**src/rtl/if_branch_resolve_queue.sv**
```systemverilog
// In-order queue of predicted branches between IF and EX; trains the GShare predictor
// and redirects on mispredict. Optional perf counters: define BRQ_PERF_CNT_EN.
module if_branch_resolve_queue #(
  parameter int unsigned DEPTH = 4,
  parameter int unsigned PTR_W = 2
) (
  input  logic             clk,
  input  logic             reset,
  input  logic             alloc_valid,
  output logic             alloc_ready,
  input  logic [31:0]      alloc_pc,
  input  logic             alloc_pred_take,
  input  logic [31:0]      alloc_alt_pc,
  input  logic             resolve_valid,
  input  logic             resolve_take,
  input  logic             flush_in,
  output logic             pc_jmp_feedback,
  output logic             pc_jmp_take,
  output logic [31:0]      pc_stash_base,
  output logic             redirect_valid,
  output logic [31:0]      redirect_pc,
  output logic [PTR_W:0]   count,
  output logic             resolve_err
`ifdef BRQ_PERF_CNT_EN
  ,
  output logic [31:0]      perf_resolved,
  output logic [31:0]      perf_mispredict
`endif
);

  localparam logic [PTR_W:0] FullCnt = (PTR_W+1)'(DEPTH);

  logic [31:0]      pc_mem   [DEPTH];
  logic             pred_mem [DEPTH];
  logic [31:0]      alt_mem  [DEPTH];

  logic [PTR_W-1:0] head_q, head_d;
  logic [PTR_W-1:0] tail_q, tail_d;
  logic [PTR_W:0]   count_q, count_d;
  logic             fb_q, fb_take_q, redir_q, err_q;
  logic [31:0]      stash_q, redir_pc_q;

  logic             do_resolve, mispredict, do_alloc;

  assign alloc_ready     = (count_q != FullCnt);
  assign count           = count_q;
  assign pc_jmp_feedback = fb_q;
  assign pc_jmp_take     = fb_take_q;
  assign pc_stash_base   = stash_q;
  assign redirect_valid  = redir_q;
  assign redirect_pc     = redir_pc_q;
  assign resolve_err     = err_q;

  // Flush outranks everything; a mispredict makes any same-cycle alloc wrong-path.
  always_comb begin
    do_resolve = resolve_valid && (count_q != '0) && !flush_in;
    mispredict = do_resolve && (resolve_take != pred_mem[head_q]);
    do_alloc   = alloc_valid && alloc_ready && !flush_in && !mispredict;
  end

  always_comb begin
    head_d  = head_q;
    tail_d  = tail_q;
    count_d = count_q;
    if (flush_in || mispredict) begin
      head_d  = '0;
      tail_d  = '0;
      count_d = '0;
    end else begin
      if (do_alloc)   tail_d = tail_q + 1'b1;
      if (do_resolve) head_d = head_q + 1'b1;
      case ({do_alloc, do_resolve})
        2'b10:   count_d = count_q + 1'b1;
        2'b01:   count_d = count_q - 1'b1;
        default: count_d = count_q;
      endcase
    end
  end

  always_ff @(posedge clk) begin
    if (reset) begin
      head_q     <= '0;
      tail_q     <= '0;
      count_q    <= '0;
      fb_q       <= 1'b0;
      fb_take_q  <= 1'b0;
      stash_q    <= '0;
      redir_q    <= 1'b0;
      redir_pc_q <= '0;
      err_q      <= 1'b0;
    end else begin
      head_q     <= head_d;
      tail_q     <= tail_d;
      count_q    <= count_d;
      fb_q       <= do_resolve;
      fb_take_q  <= do_resolve ? resolve_take : 1'b0;
      stash_q    <= do_resolve ? pc_mem[head_q] : '0;
      redir_q    <= mispredict;
      redir_pc_q <= mispredict ? alt_mem[head_q] : '0;
      if (resolve_valid && (count_q == '0)) err_q <= 1'b1;
    end
  end

  // Entry payload needs no reset; validity is tracked by the pointers.
  always_ff @(posedge clk) begin
    if (do_alloc) begin
      pc_mem[tail_q]   <= alloc_pc;
      pred_mem[tail_q] <= alloc_pred_take;
      alt_mem[tail_q]  <= alloc_alt_pc;
    end
  end

`ifdef BRQ_PERF_CNT_EN
  logic [31:0] perf_res_q, perf_mis_q;

  always_ff @(posedge clk) begin
    if (reset) begin
      perf_res_q <= '0;
      perf_mis_q <= '0;
    end else begin
      if (do_resolve) perf_res_q <= perf_res_q + 32'd1;
      if (mispredict) perf_mis_q <= perf_mis_q + 32'd1;
    end
  end

  assign perf_resolved   = perf_res_q;
  assign perf_mispredict = perf_mis_q;
`endif

endmodule
```
**config.mk**
```make
export PLATFORM = asap7
export DESIGN_NAME = if_branch_resolve_queue
export DESIGN_NICKNAME = d
export VERILOG_FILES = /design/src/rtl/if_branch_resolve_queue.sv
export SDC_FILE = /design/constraint.sdc
export NUM_CORES = 1
export LEC_CHECK = 0
export BUFFER_PORTS_ARGS = -buffer_cell BUFx2_ASAP7_75t_R
export CAP_MARGIN = 20
export CORE_MARGIN = 2.5
export CORE_UTILIZATION = 55
export CORNER = TC
export CTS_CLUSTER_DIAMETER = 20
export DETAILED_ROUTE_END_ITERATION = 12
export PLACE_DENSITY = 0.84
export SYNTH_ARGS = -nofsm -noshare
export SYNTH_HDL_FRONTEND = slang
export SYNTH_SLANG_ARGS = --single-unit
```
**constraint.sdc**
```tcl
# times in ps, capacitances in fF
create_clock -name clk -period 750 [get_ports clk]
set_input_delay 112.5 -clock clk [delete_from_list [all_inputs] [get_ports clk]]
set_output_delay 112.5 -clock clk [all_outputs]
set_load 1 [all_outputs]
```
# [Word-level counts from Yosys, hierarchy flattened]
# Memory sizes are Yosys's and may differ from the RTL's. A register that Yosys moved wholly into a read port is not among the register bits.
# Index checks and enable logic that the tools add are counted.
[totals] register_bits=11 rom_bits=0 wordCells=41 ramBits=260 memories=3 latchBits=0
[memory_table] memory="alt_mem" depth=4 word_bits=32 rd=1 rd_ports_with_merged_regs=1 wr=1 line_no="35" source="logic [31:0] alt_mem [DEPTH];"
[memory_table] memory="pc_mem" depth=4 word_bits=32 rd=1 rd_ports_with_merged_regs=1 wr=1 line_no="33" source="logic [31:0] pc_mem [DEPTH];"
[memory_table] memory="pred_mem" depth=4 word_bits=1 rd=1 rd_ports_with_merged_regs=1 wr=1 line_no="34" source="logic pred_mem [DEPTH];"
[classes] reduce_logical=16 muxes=5 eq_ne=4 mul=0 n_bitwise=2 order_cmp=0 n_shift=0 div_mod_pow=0 addsub=4
[ops] operator="1-bit logical AND" n=7
[ops] operator="3-bit one-hot mux with 2 select lines" n=1
[ops] operator="2-bit OR reduction" n=3
[ops] operator="2-bit by 1-bit adder with 2-bit output, second input constant" n=2
[ops] operator="2-bit two-way mux" n=2
[ops] operator="3-bit by 1-bit adder with 3-bit output, second input constant" n=1
[ops] operator="3-bit zero test" n=1
[ops] operator="3-bit inequality test, second input constant" n=1
[ops] operator="3-bit nonzero test" n=1
[ops] operator="3-bit by 1-bit subtractor with 3-bit output, second input constant" n=1
[ops] operator="2-bit by 1-bit equality test with 1-bit output, second input constant" n=1
[ops] operator="2-bit equality test, second input constant" n=1
[ops] operator="1-bit zero test" n=2
[ops] operator="1-bit two-way mux" n=2
[ops] operator="1-bit inverter" n=2
[ops] operator="2-bit nonzero test" n=1
[ops] operator="1-bit logical OR" n=1
[ops] operator="1-bit inequality test" n=1

# [Logic depth before layout (Yosys ltp)]
# Gate-level depths: netlist (run 1).
[logic_depth] depth_word=8 ltp_mapped=10 depth_no_buf=7

# [Worst setup path after synthesis (run 1)]
# No wires, ideal clock.
[synth_path] path_kind="in2reg" start="input resolve_take" end="memory alt_mem[3][0]" setup_slack_ps=406.9 path_buffers=3 path_stages=10 t_arrival_ps=325.6 path_cell_list="OR2x2 AOI211x1 AO21x1 OR3x2 AO21x1 BUFx3 BUFx12f BUFx12f NAND2x1 OA21x2"
[synth_between] elab_chain_len=6
[synth_lines] item="from (decl)" line_no="15" source="input logic resolve_take,"
[synth_lines] item="1-bit inequality test" line_no="57" source="mispredict = do_resolve && (resolve_take != pred_mem[head_q]);"
[synth_lines] item="1-bit logical AND" line_no="57"
[synth_lines] item="1-bit zero test" line_no="58" source="do_alloc = alloc_valid && alloc_ready && !flush_in && !mispredict;"
[synth_lines] item="1-bit logical AND" line_no="58"
[synth_lines] item="1-bit two-way mux" line_no="106" source="if (do_alloc) begin"
[synth_lines] item="1-bit two-way mux (not written as such)" line_no="109" source="alt_mem[tail_q] <= alloc_alt_pc;"
[synth_lines] item="to (decl)" line_no="35"
# Every way passes these cells.

# [Worst setup path after layout (run 1)]
[layout_path] start="register count_q[1], in the netlist count[1]" end="memory pc_mem[2][14]"
[layout_between] elab_chain_len=8 elab_cells_between_ends=11 cone_classes="eq/ne (1); mux (2); reduce/logical (8)"
[layout_lines] item="from (decl)" line_no="39" source="logic [PTR_W:0] count_q, count_d;"
[layout_lines] item="from (signal assigned)" line_no="94" source="count_q <= count_d;"
[layout_lines] item="3-bit nonzero test" line_no="56" source="do_resolve = resolve_valid && (count_q != '0) && !flush_in;"
[layout_lines] item="1-bit logical AND (2 in series)" line_no="56"
[layout_lines] item="1-bit logical AND" line_no="57"
[layout_lines] item="1-bit zero test" line_no="58"
[layout_lines] item="1-bit logical AND *" line_no="58"
[layout_lines] item="1-bit two-way mux *" line_no="106"
[layout_lines] item="1-bit two-way mux (not written as such) *" line_no="107" source="pc_mem[tail_q] <= alloc_pc;"
[layout_lines] item="to (decl)" line_no="33"
# Mark *: on every way between the ends. The rest lies on a longest branch, timed or not.

==> results of run 1 <==
## synth_stat cells, drive strengths merged
cell,number,area (um^2)
NAND2,393,34.44
AND3,8,0.6998
INV,206,9.010
AND2,11,1.021
OAI21,3,0.3499
OR4,5,0.5103
XOR2,1,0.1604
OA21,325,33.17
OR2,2,0.1750
AND4,1,0.1021
AO21,11,0.9623
XNOR2,3,0.4811
DFFHQN,337,98.27
BUF,110,10.13
AOI21,1,0.1166
NOR3,1,0.1604
OA211,129,15.05
OR3,3,0.2770
NOR2,1,0.08748
AOI211,1,0.1750
## where the power goes
part	switching [W]	leakage (nW)	internal, W	total (W)
logic	0.0000570	125	0.0000995	0.000157
clock network	0.000184	12.5	0.000232	0.000416
registers	0.0000405	74.1	0.000612	0.000653
total	0.000282	211	0.000944	0.00123
## cells by family after synthesis
kind of cell | count (synthesis)
AND/OR/NAND/NOR | 425
XOR/XNOR | 4
buffers and inverters | 316
AO/OA/AOI/OAI | 470
flip-flops | 337
## layout make-up
| cell class | count | area [um^2] |
|---|---|---|
| well taps | 140 | 4.082 |
| fillers | 1786 | 143.5 |
| inverters | 206 | 9.025 |
| multi-input cells | 899 | 87.99 |
| clock inverters | 2 | 0.1458 |
| flip-flops and latches | 337 | 98.31 |
| clock buffers | 70 | 9.623 |
| repair buffers | 151 | 11.72 |
## per-layer routing
layer	share of wire [%]	global-route usage [%]
M2	38	15.87
M3	46	14.11
M4	9.7	3.081
M5	5.3	2.537
M6	0	0
M7	0	0
## worst max path at each step
stage	from	endpoint	slack, ps	cells past startpoint
after global placement	resolve_take	pc_mem[2][12]$_DFFE_PP_	259	9
final	count[1]$_SDFFE_PP0P_	pc_mem[2][14]$_DFFE_PP_	273	7
after detailed placement	resolve_take	pc_mem[2][14]$_DFFE_PP_	255	9
after floorplan	resolve_take	alt_mem[3][0]$_DFFE_PP_	407	10
after CTS	head_q[0]$_SDFFE_PP0P_	pc_stash_base[24]$_SDFF_PP0_	290	3
after global routing	count[1]$_SDFFE_PP0P_	pc_mem[2][14]$_DFFE_PP_	264	7
## worst max-delay path: stages (launching register included)
cell	delay, ps
DFFHQNx1	77
NAND2x2	29
OAI21x1	34
OR4x1	46
AO21x2	75
BUFx10	76
NAND2x1	35
OA21x2	27
## registers in the layout (all words and copies together) (netlist names), named ones only
signal           cells
pc_jmp_feedback      1
pred_mem             4
pc_jmp_take          1
head_q               2
pc_stash_base       32
redirect_valid       1
tail_q               2
redirect_pc         32
alt_mem            128
pc_mem             128
resolve_err          1
count                3
## per-stage QoR
step	power [W]	util (%)	setup slack, ps	instances
final	0.001226	60.63	273.4	1805
after global routing	0.001259	60.63	263.5	1805
after CTS	0.001231	60.63	289.9	1805
after detailed placement	0.0008255	57.95	254.6	1733
after global placement	0.0008219	57.95	259.2	1733
after floorplan	0.0008034	-	406.9	1552
==> flow_summary.ini, run 1 <==
[status]
status = complete, no violations

[sta]
fin_skew_ps = 8.597
drv_slew = 0
period_needed_ps = 476.6
finalSetupTns_ps = 0
setup_viol = 0
fmax_ghz = 2.098
maxSlewHeadroom_pct = 17.99
final-hold-violation-count = 0
whs_ps = 37.50
fin_crit_sh_pct = 63.55
tightest_slew_ps = 262.4
rsz0062_at_grt = no

[critical_path]
worstPathRequired_ps = 834
cp_max_fo = 92
cp.arrival_ps = 561
endpoint_kind = flip-flop
startpoint_type = flip-flop
rr_endpoint = pc_mem[2][14]$_DFFE_PP_
rr_startpoint = count[1]$_SDFFE_PP0P_
r2r.worst_path.cells = 7
crit_type = reg -> reg
ff2ff_setup_slack_ps = 273

[die]
die_x_um = 24.32
coreArea_um2 = 364.4
dieHeight_um = 24.32
rows = 70
initial_core_util_pct = 56.36
die_area_um2 = 591.6
io_pins = 143

[place]
dpl_cell_area_um2 = 211.1
gp_congestion = 0.5286
io_buffers = 142
hpwl_um = 2292

[synth]
synth_area_um2 = 205.3
synth_comb_area_leader = compound AO/OA/AOI/OAI gates
synth_cell_types = 27
synthCells = 1552
synth-seq-cells = 337
syn_avg_cell_area_um2 = 0.1323
synth-xor-area-share_pct = 0.3124
synth_fa_ha_area_share_pct = 0
syn_nets = 1623
yosys.area_share.simple_pct = 18.25
synth_compound_area_share_pct = 24.26
yosysSeqAreaShare_pct = 47.86
yosys_warnings = 1

[routing]
m4_wirelength_um = 355
wl_um = 3644
drt-m2-wl_um = 1402
vias_per_cell = 6.967
drc = 0
wire_per_inst_um = 2.019
dr.pass1.iters = 4
num_vias = 12580
ant_nets = 0
wl_m3_um = 1691
drt_iter0_markers = 239

[clocking]
insertion_delay_ps = 100
cts_setup_buffers = 0
cts_buffers = 40
cts-root-buf = BUFx4
htreeDepth = 2
ctsResizeCount = 0
clockBufferDepth = 3
clock-sinks = 337
postCtsHoldBufs = 0
cts_tree = built
clk_pin_slew_ps = 16

[power]
leakage_nw = 211.2
ir_worst_vdd_mv = 1.646
p_per_area_nw_per_um2 = 5548

[hold_path]
hold_class = in -> reg
hold_depth = 2
worstHoldStart = resolve_take
hold-path-endpoint = pc_jmp_take$_SDFF_PP0_

[cells_and_area]
final_area_um2 = 220.9
diodes = 0
final_common_cell = NAND2x1
drive_above_1_share_pct = 42.22
area_growth_syn_to_layout_pct = 7.576
fin_nets = 1706
layout_common_cells = NAND2x1, DFFHQNx1, OA21x2, INVx1, BUFx2

[flow_run]
cap_violations = 0

[grt]
grt_pass1_vias = 11670
grt_max_degree = 117
grt_pass1_wl_um = 5762
gr-total-overflow = 0
track_usage_pct = 7.277
No activity file was read; power rests on OpenSTA's default activity.
==> inputs of run 2 (changes only) <==
CORE_UTILIZATION = 54   (was 55)
PLACE_DENSITY = 0.86   (was 0.84)
clock period = 420 ps   (was 750 ps; I/O delays follow)
==> run 2 against run 1 <==
Compared with the run above:
- setup slack lost 260 ps
- design area up 3.4%
- critical path depth did not move
- register-to-register slack got worse by 260 ps
- clock skew is 1.8 ps higher
- utilization rose by 0.66 points
- sequential share of layout area down 1.5 points
- die area increased by 1.5%
- critical endpoint is now alt_mem[3][1]$_DFFE_PP_
- largest cell class unchanged
==> flow_summary.ini, run 2 (same netlist as run 1, synthesis figures left out) <==
[die]
coreArea_um2 = 372.7
initial_core_util_pct = 55.10
dieHeight_um = 24.50
die_area_um2 = 600.3
io_pins = 143
rows = 71
die_x_um = 24.50

[clocking]
cts-root-buf = BUFx4
clk_pin_slew_ps = 16
cts_setup_buffers = 0
ctsResizeCount = 0
cts_buffers = 40
insertion_delay_ps = 99
cts_tree = built
htreeDepth = 2
clock-sinks = 337
clockBufferDepth = 3

[critical_path]
r2r.worst_path.cells = 7
rr_startpoint = count[1]$_SDFFE_PP0P_
startpoint_type = flip-flop
critical_path.startpoint = count[1]$_SDFFE_PP0P_
endpoint_kind = flip-flop
slowest_stage = DFFHQNx1
crit_chain = NAND2x2 -> OAI21x1 -> OR4x1 -> AO21x2 -> BUFx10 -> NAND2x1 -> OA21x2
cp-endpoint = alt_mem[3][1]$_DFFE_PP_
rr_endpoint = alt_mem[3][1]$_DFFE_PP_
worstPathRequired_ps = 502
cp.arrival_ps = 492
crit_type = reg -> reg
cp_max_fo = 78
max_stage_delay_ps = 78
ff2ff_setup_slack_ps = 10

[sta]
fin_ws_ps = 9.589
finalSetupTns_ps = 0
drv_slew = 0
maxSlewHeadroom_pct = 25.13
rsz0062_at_grt = no
final-hold-violation-count = 0
period_needed_ps = 410.4
fin_skew_ps = 10.37
tightest_slew_ps = 239.6
fmax_ghz = 2.437
fin_crit_sh_pct = 97.72
setup_viol = 0

[grt]
grt_pass1_vias = 12180
grt_max_degree = 92
grt_pass1_wl_um = 5970
gr-total-overflow = 0
track_usage_pct = 7.427

[place]
hpwl_um = 2440
dp.cells = 1755
dpl_cell_area_um2 = 213.3
io_buffers = 142
gp_congestion = 0.5392
pre_cts_ws_ps = 60.04

[power]
p_sw_w = 0.0005062
ir_worst_vdd_mv = 2.944
pwr-share-comb_pct = 13.2
p_int_w = 0.001720
p_per_area_nw_per_um2 = 9750
clockPowerShare_pct = 34.3
leakage_nw = 221.5
seqPwrFrac_pct = 52.4
swShare_pct = 22.73

[routing]
wl_um = 3772
ant_nets = 0
wl_m3_um = 1824
drc = 0
num_vias = 13090
drt-m2-wl_um = 1442
vias_per_cell = 6.914
wire_per_inst_um = 1.993
dr.pass1.iters = 4
m4_wirelength_um = 341
highest_layer = M5
drt_iter0_markers = 259

[cells_and_area]
layout_common_cells = NAND2x1, DFFHQNx1, OA21x2, BUFx2, INVx1
area_growth_syn_to_layout_pct = 11.23
diodes = 0
nFillCells = 1785
final_common_cell = NAND2x1
regArea_um2 = 98.31
fin_nets = 1794
final_area_um2 = 228.4
drive_above_1_share_pct = 45.06
top_regs = alt_mem (128), pc_mem (128)
multiInputGateArea_um2 = 87.99
final_util_pct = 61.29
instances_no_fill = 1893

[status]
status = complete, no violations

[hold_path]
hold_class = in -> reg

[flow_run]
cap_violations = 0
run 2: layer usage:
metal / track usage, % / vias to the layer above
M2: 16.55 / 7015
M5: 2.198 / 0
M3: 15.11 / 603
M6: 0 / 0
M1: - / 5332
M4: 2.214 / 138
M7: 0 / -
run 2: timing repair:
action                     CTS  global route
setup endpoints to repair    0             0
hold endpoints to repair   262             0
hold buffers                68             0
run 2: stage by stage:
| step | hold slack, ps | power (W) |
|---|---|---|
| final | 8.810 | 0.002227 |
| after global routing | 1.186 | 0.002286 |
| after CTS | 4.518 | 0.002235 |
| after detailed placement | 65.17 | 0.001478 |
| after global placement | 65.33 | 0.001472 |
| after floorplan | 63.64 | 0.001434 |
run 2: worst min-delay path by stage:
| stage | from | endpoint | slack (ps) | depth (start not counted) |
|---|---|---|---|---|
| final | alloc_pc[11] | pc_mem[3][11]$_DFFE_PP_ | 9 | 3 |
| after global routing | resolve_valid | resolve_err$_SDFFE_PP0P_ | 1 | 3 |
| after CTS | resolve_valid | resolve_err$_SDFFE_PP0P_ | 5 | 3 |
| after detailed placement | pc_mem[3][2]$_DFFE_PP_ | pc_mem[3][2]$_DFFE_PP_ | 65 | 2 |
| after global placement | alt_mem[2][31]$_DFFE_PP_ | alt_mem[2][31]$_DFFE_PP_ | 65 | 2 |
| after floorplan | pred_mem[0]$_DFFE_PP_ | pred_mem[0]$_DFFE_PP_ | 64 | 2 |
run 2: power by group through the flow:
stage / Combinational (W) / Sequential [W] / Clock (W)
finish: 0.000295 / 0.00117 / 0.000765
global route: 0.000311 / 0.00117 / 0.000804
CTS: 0.000296 / 0.00117 / 0.000772
detailed placement: 0.000283 / 0.00120 / 0
global placement: 0.000277 / 0.00119 / 0
floorplan: 0.000246 / 0.00119 / 0
run 2: cell type report:
cell class	instances	share of cell area, %
Sequential cell	337	43.04
Multi-Input combinational cell	899	38.53
Timing Repair Buffer	239	8.248
Clock buffer	70	4.418
Inverter	206	3.951
Tap cell	142	1.813
run 2: critical path, delay by kind of cell (launching register included):
kind	cells	cell delay [ps]
flip-flops	1	78
buffers and inverters	1	32
AO/OA/AOI/OAI	3	93
AND/OR/NAND/NOR	3	118
==> inputs of run 3 (changes only) <==
CORE_ASPECT_RATIO = 1.75   (was not set)
GPL_TIMING_DRIVEN = 0   (was not set)
PLACE_DENSITY = 0.78   (was 0.86)
==> run 3 against run 2 <==
Compared with the run above:
- first-iteration DRC count fell by 7.3%
- critical path depth increased by 3
- clock skew shrank 2.1 ps
- cell count rose by 2.3%
- wire length increased by 18%
- critical endpoint is now alt_mem[3][9]$_DFFE_PP_
- largest power group unchanged
==> flow_summary.ini, run 3 (same netlist as run 1, synthesis figures left out) <==
[cells_and_area]
fin_nets = 1809
final_common_cell = NAND2x1
final_area_um2 = 229.6
drive_above_1_share_pct = 44.57
instances_no_fill = 1936
top_regs = alt_mem (128), pc_mem (128)
layout_common_cells = NAND2x1, DFFHQNx1, OA21x2, BUFx2, INVx1
area_growth_syn_to_layout_pct = 11.81
diodes = 0

[critical_path]
critPathBufInv = 3
worstPathRequired_ps = 491
ff2ff_setup_slack_ps = 81
crit_chain = AND2x2 -> AO21x1 -> AND3x1 -> OR3x2 -> AO21x1 -> BUFx3 -> BUFx12f -> BUFx12f -> NAND2x1 -> OA21x2
cp_max_fo = 10
slowest_stage = DFFHQNx1
max_stage_delay_ps = 59
r2r.worst_path.cells = 10
endpoint_kind = flip-flop
rr_endpoint = alt_mem[3][9]$_DFFE_PP_
crit_family = simple AND/OR/NAND/NOR gates
crit_type = reg -> reg
cp.arrival_ps = 410
startpoint_type = flip-flop

[place]
gp_congestion = 0.5589
pre_cts_ws_ps = 66.37
io_buffers = 141
hpwl_um = 3273
dp.cells = 1881
dpl_cell_area_um2 = 221.1

[hold_path]
worstHoldStart = alloc_alt_pc[2]
hold_class = in -> reg
hold-path-endpoint = alt_mem[3][2]$_DFFE_PP_
hold_depth = 2

[die]
dieHeight_um = 30.80
rows = 94
die_area_um2 = 607.9
io_pins = 143
die_x_um = 19.74
coreArea_um2 = 372.8
initial_core_util_pct = 55.08

[sta]
maxSlewHeadroom_pct = 75.95
tightest_slew_ps = 76.97
setup_viol = 0
fin_ws_ps = 81.01
finalSetupTns_ps = 0
fin_skew_ps = 8.241
period_needed_ps = 339.0
rsz0062_at_grt = no
fin_crit_sh_pct = 80.71
final-hold-violation-count = 0
drv_slew = 0
fmax_ghz = 2.950

[routing]
num_vias = 13440
ant_nets = 0
dr.pass1.iters = 4
drc = 0
wl_um = 4462
wire_per_inst_um = 2.305
drt_iter0_markers = 240
vias_per_cell = 6.943

[grt]
gr-total-overflow = 0
grt_pass1_vias = 12480
grt_max_degree = 28
grt_pass1_wl_um = 6702
track_usage_pct = 8.525

[power]
leakage_nw = 227.8
ir_worst_vdd_mv = 5.096
p_per_area_nw_per_um2 = 9009
p_total_w = 0.002068

[clocking]
clock-sinks = 337
clk_pin_slew_ps = 23
clockBufferDepth = 3
htreeDepth = 1
cts-root-buf = BUFx8
cts_setup_buffers = 0
ctsResizeCount = 0
insertion_delay_ps = 87
cts_tree = built
cts_buffers = 17

[status]
status = complete, no violations

[flow_run]
cap_violations = 0
run 3: cell types whose count changed in the layout (fill, tap and decap cells not counted), sizes merged:
| cell | delta |
|---|---|
| BUF | -8 |
| INV | +4 |
| CKINVDC | +1 |
run 3: stage by stage:
step	utilization [%]	hold WS [ps]
after floorplan	-	63.64
after global placement	59.31	65.11
after detailed placement	59.31	65.01
after CTS	61.10	0.1563
after global routing	61.59	0.02395
final	61.59	0.003872
run 3: power by group:
part           switching, W  internal (W)
Clock              0.000317      0.000298
Sequential        0.0000719       0.00109
Combinational      0.000108      0.000185
Total              0.000497       0.00157
run 3: what timing repair did:
action,4_1_cts,5_1_grt
endpoints found under the setup margin,0,0
hold endpoints to repair,1,64
hold buffers,1,25
run 3: worst max-delay path by stage:
stage / slack (ps) / end / start / cells after the start
after floorplan: 117 / alt_mem[3][0]$_DFFE_PP_ / flip-flop / 10
after global placement: 70 / alt_mem[3][22]$_DFFE_PP_ / resolve_take / 11
after CTS: 83 / alt_mem[3][3]$_DFFE_PP_ / flip-flop / 10
after detailed placement: 66 / alt_mem[3][17]$_DFFE_PP_ / resolve_take / 11
after global routing: 69 / pc_mem[3][28]$_DFFE_PP_ / flip-flop / 10
final: 81 / alt_mem[3][9]$_DFFE_PP_ / flip-flop / 10
run 3: final cells by class:
| class | count | area, um^2 |
|---|---|---|
| buffer | 110 | 10.13 |
| clock buffer | 24 | 5.919 |
| clock inverter | 5 | 0.6707 |
| fill | 1935 | 143.2 |
| inverter | 206 | 9.010 |
| multi-input combinational | 899 | 87.93 |
| sequential | 337 | 98.27 |
| tap | 188 | 5.482 |
| timing repair buffer | 167 | 12.17 |
run 3: per-layer routing:
layer / wire length [um] / share of wire (%) / global-route usage (%)
M6: 0 / 0 / 0
M5: 105 / 2.4 / 1.783
M3: 2324 / 52 / 18.89
M7: 0 / 0 / 0
M4: 433 / 9.7 / 2.557
M2: 1599 / 36 / 17.78
run 3: worst register-to-register path: stages (launching register included):
cell and delay, ps:
DFFHQNx1 59, AND2x2 26, AO21x1 27, AND3x1 20, OR3x2 46, AO21x1 32
BUFx3 28, BUFx12f 23, BUFx12f 26, NAND2x1 15, OA21x2 23
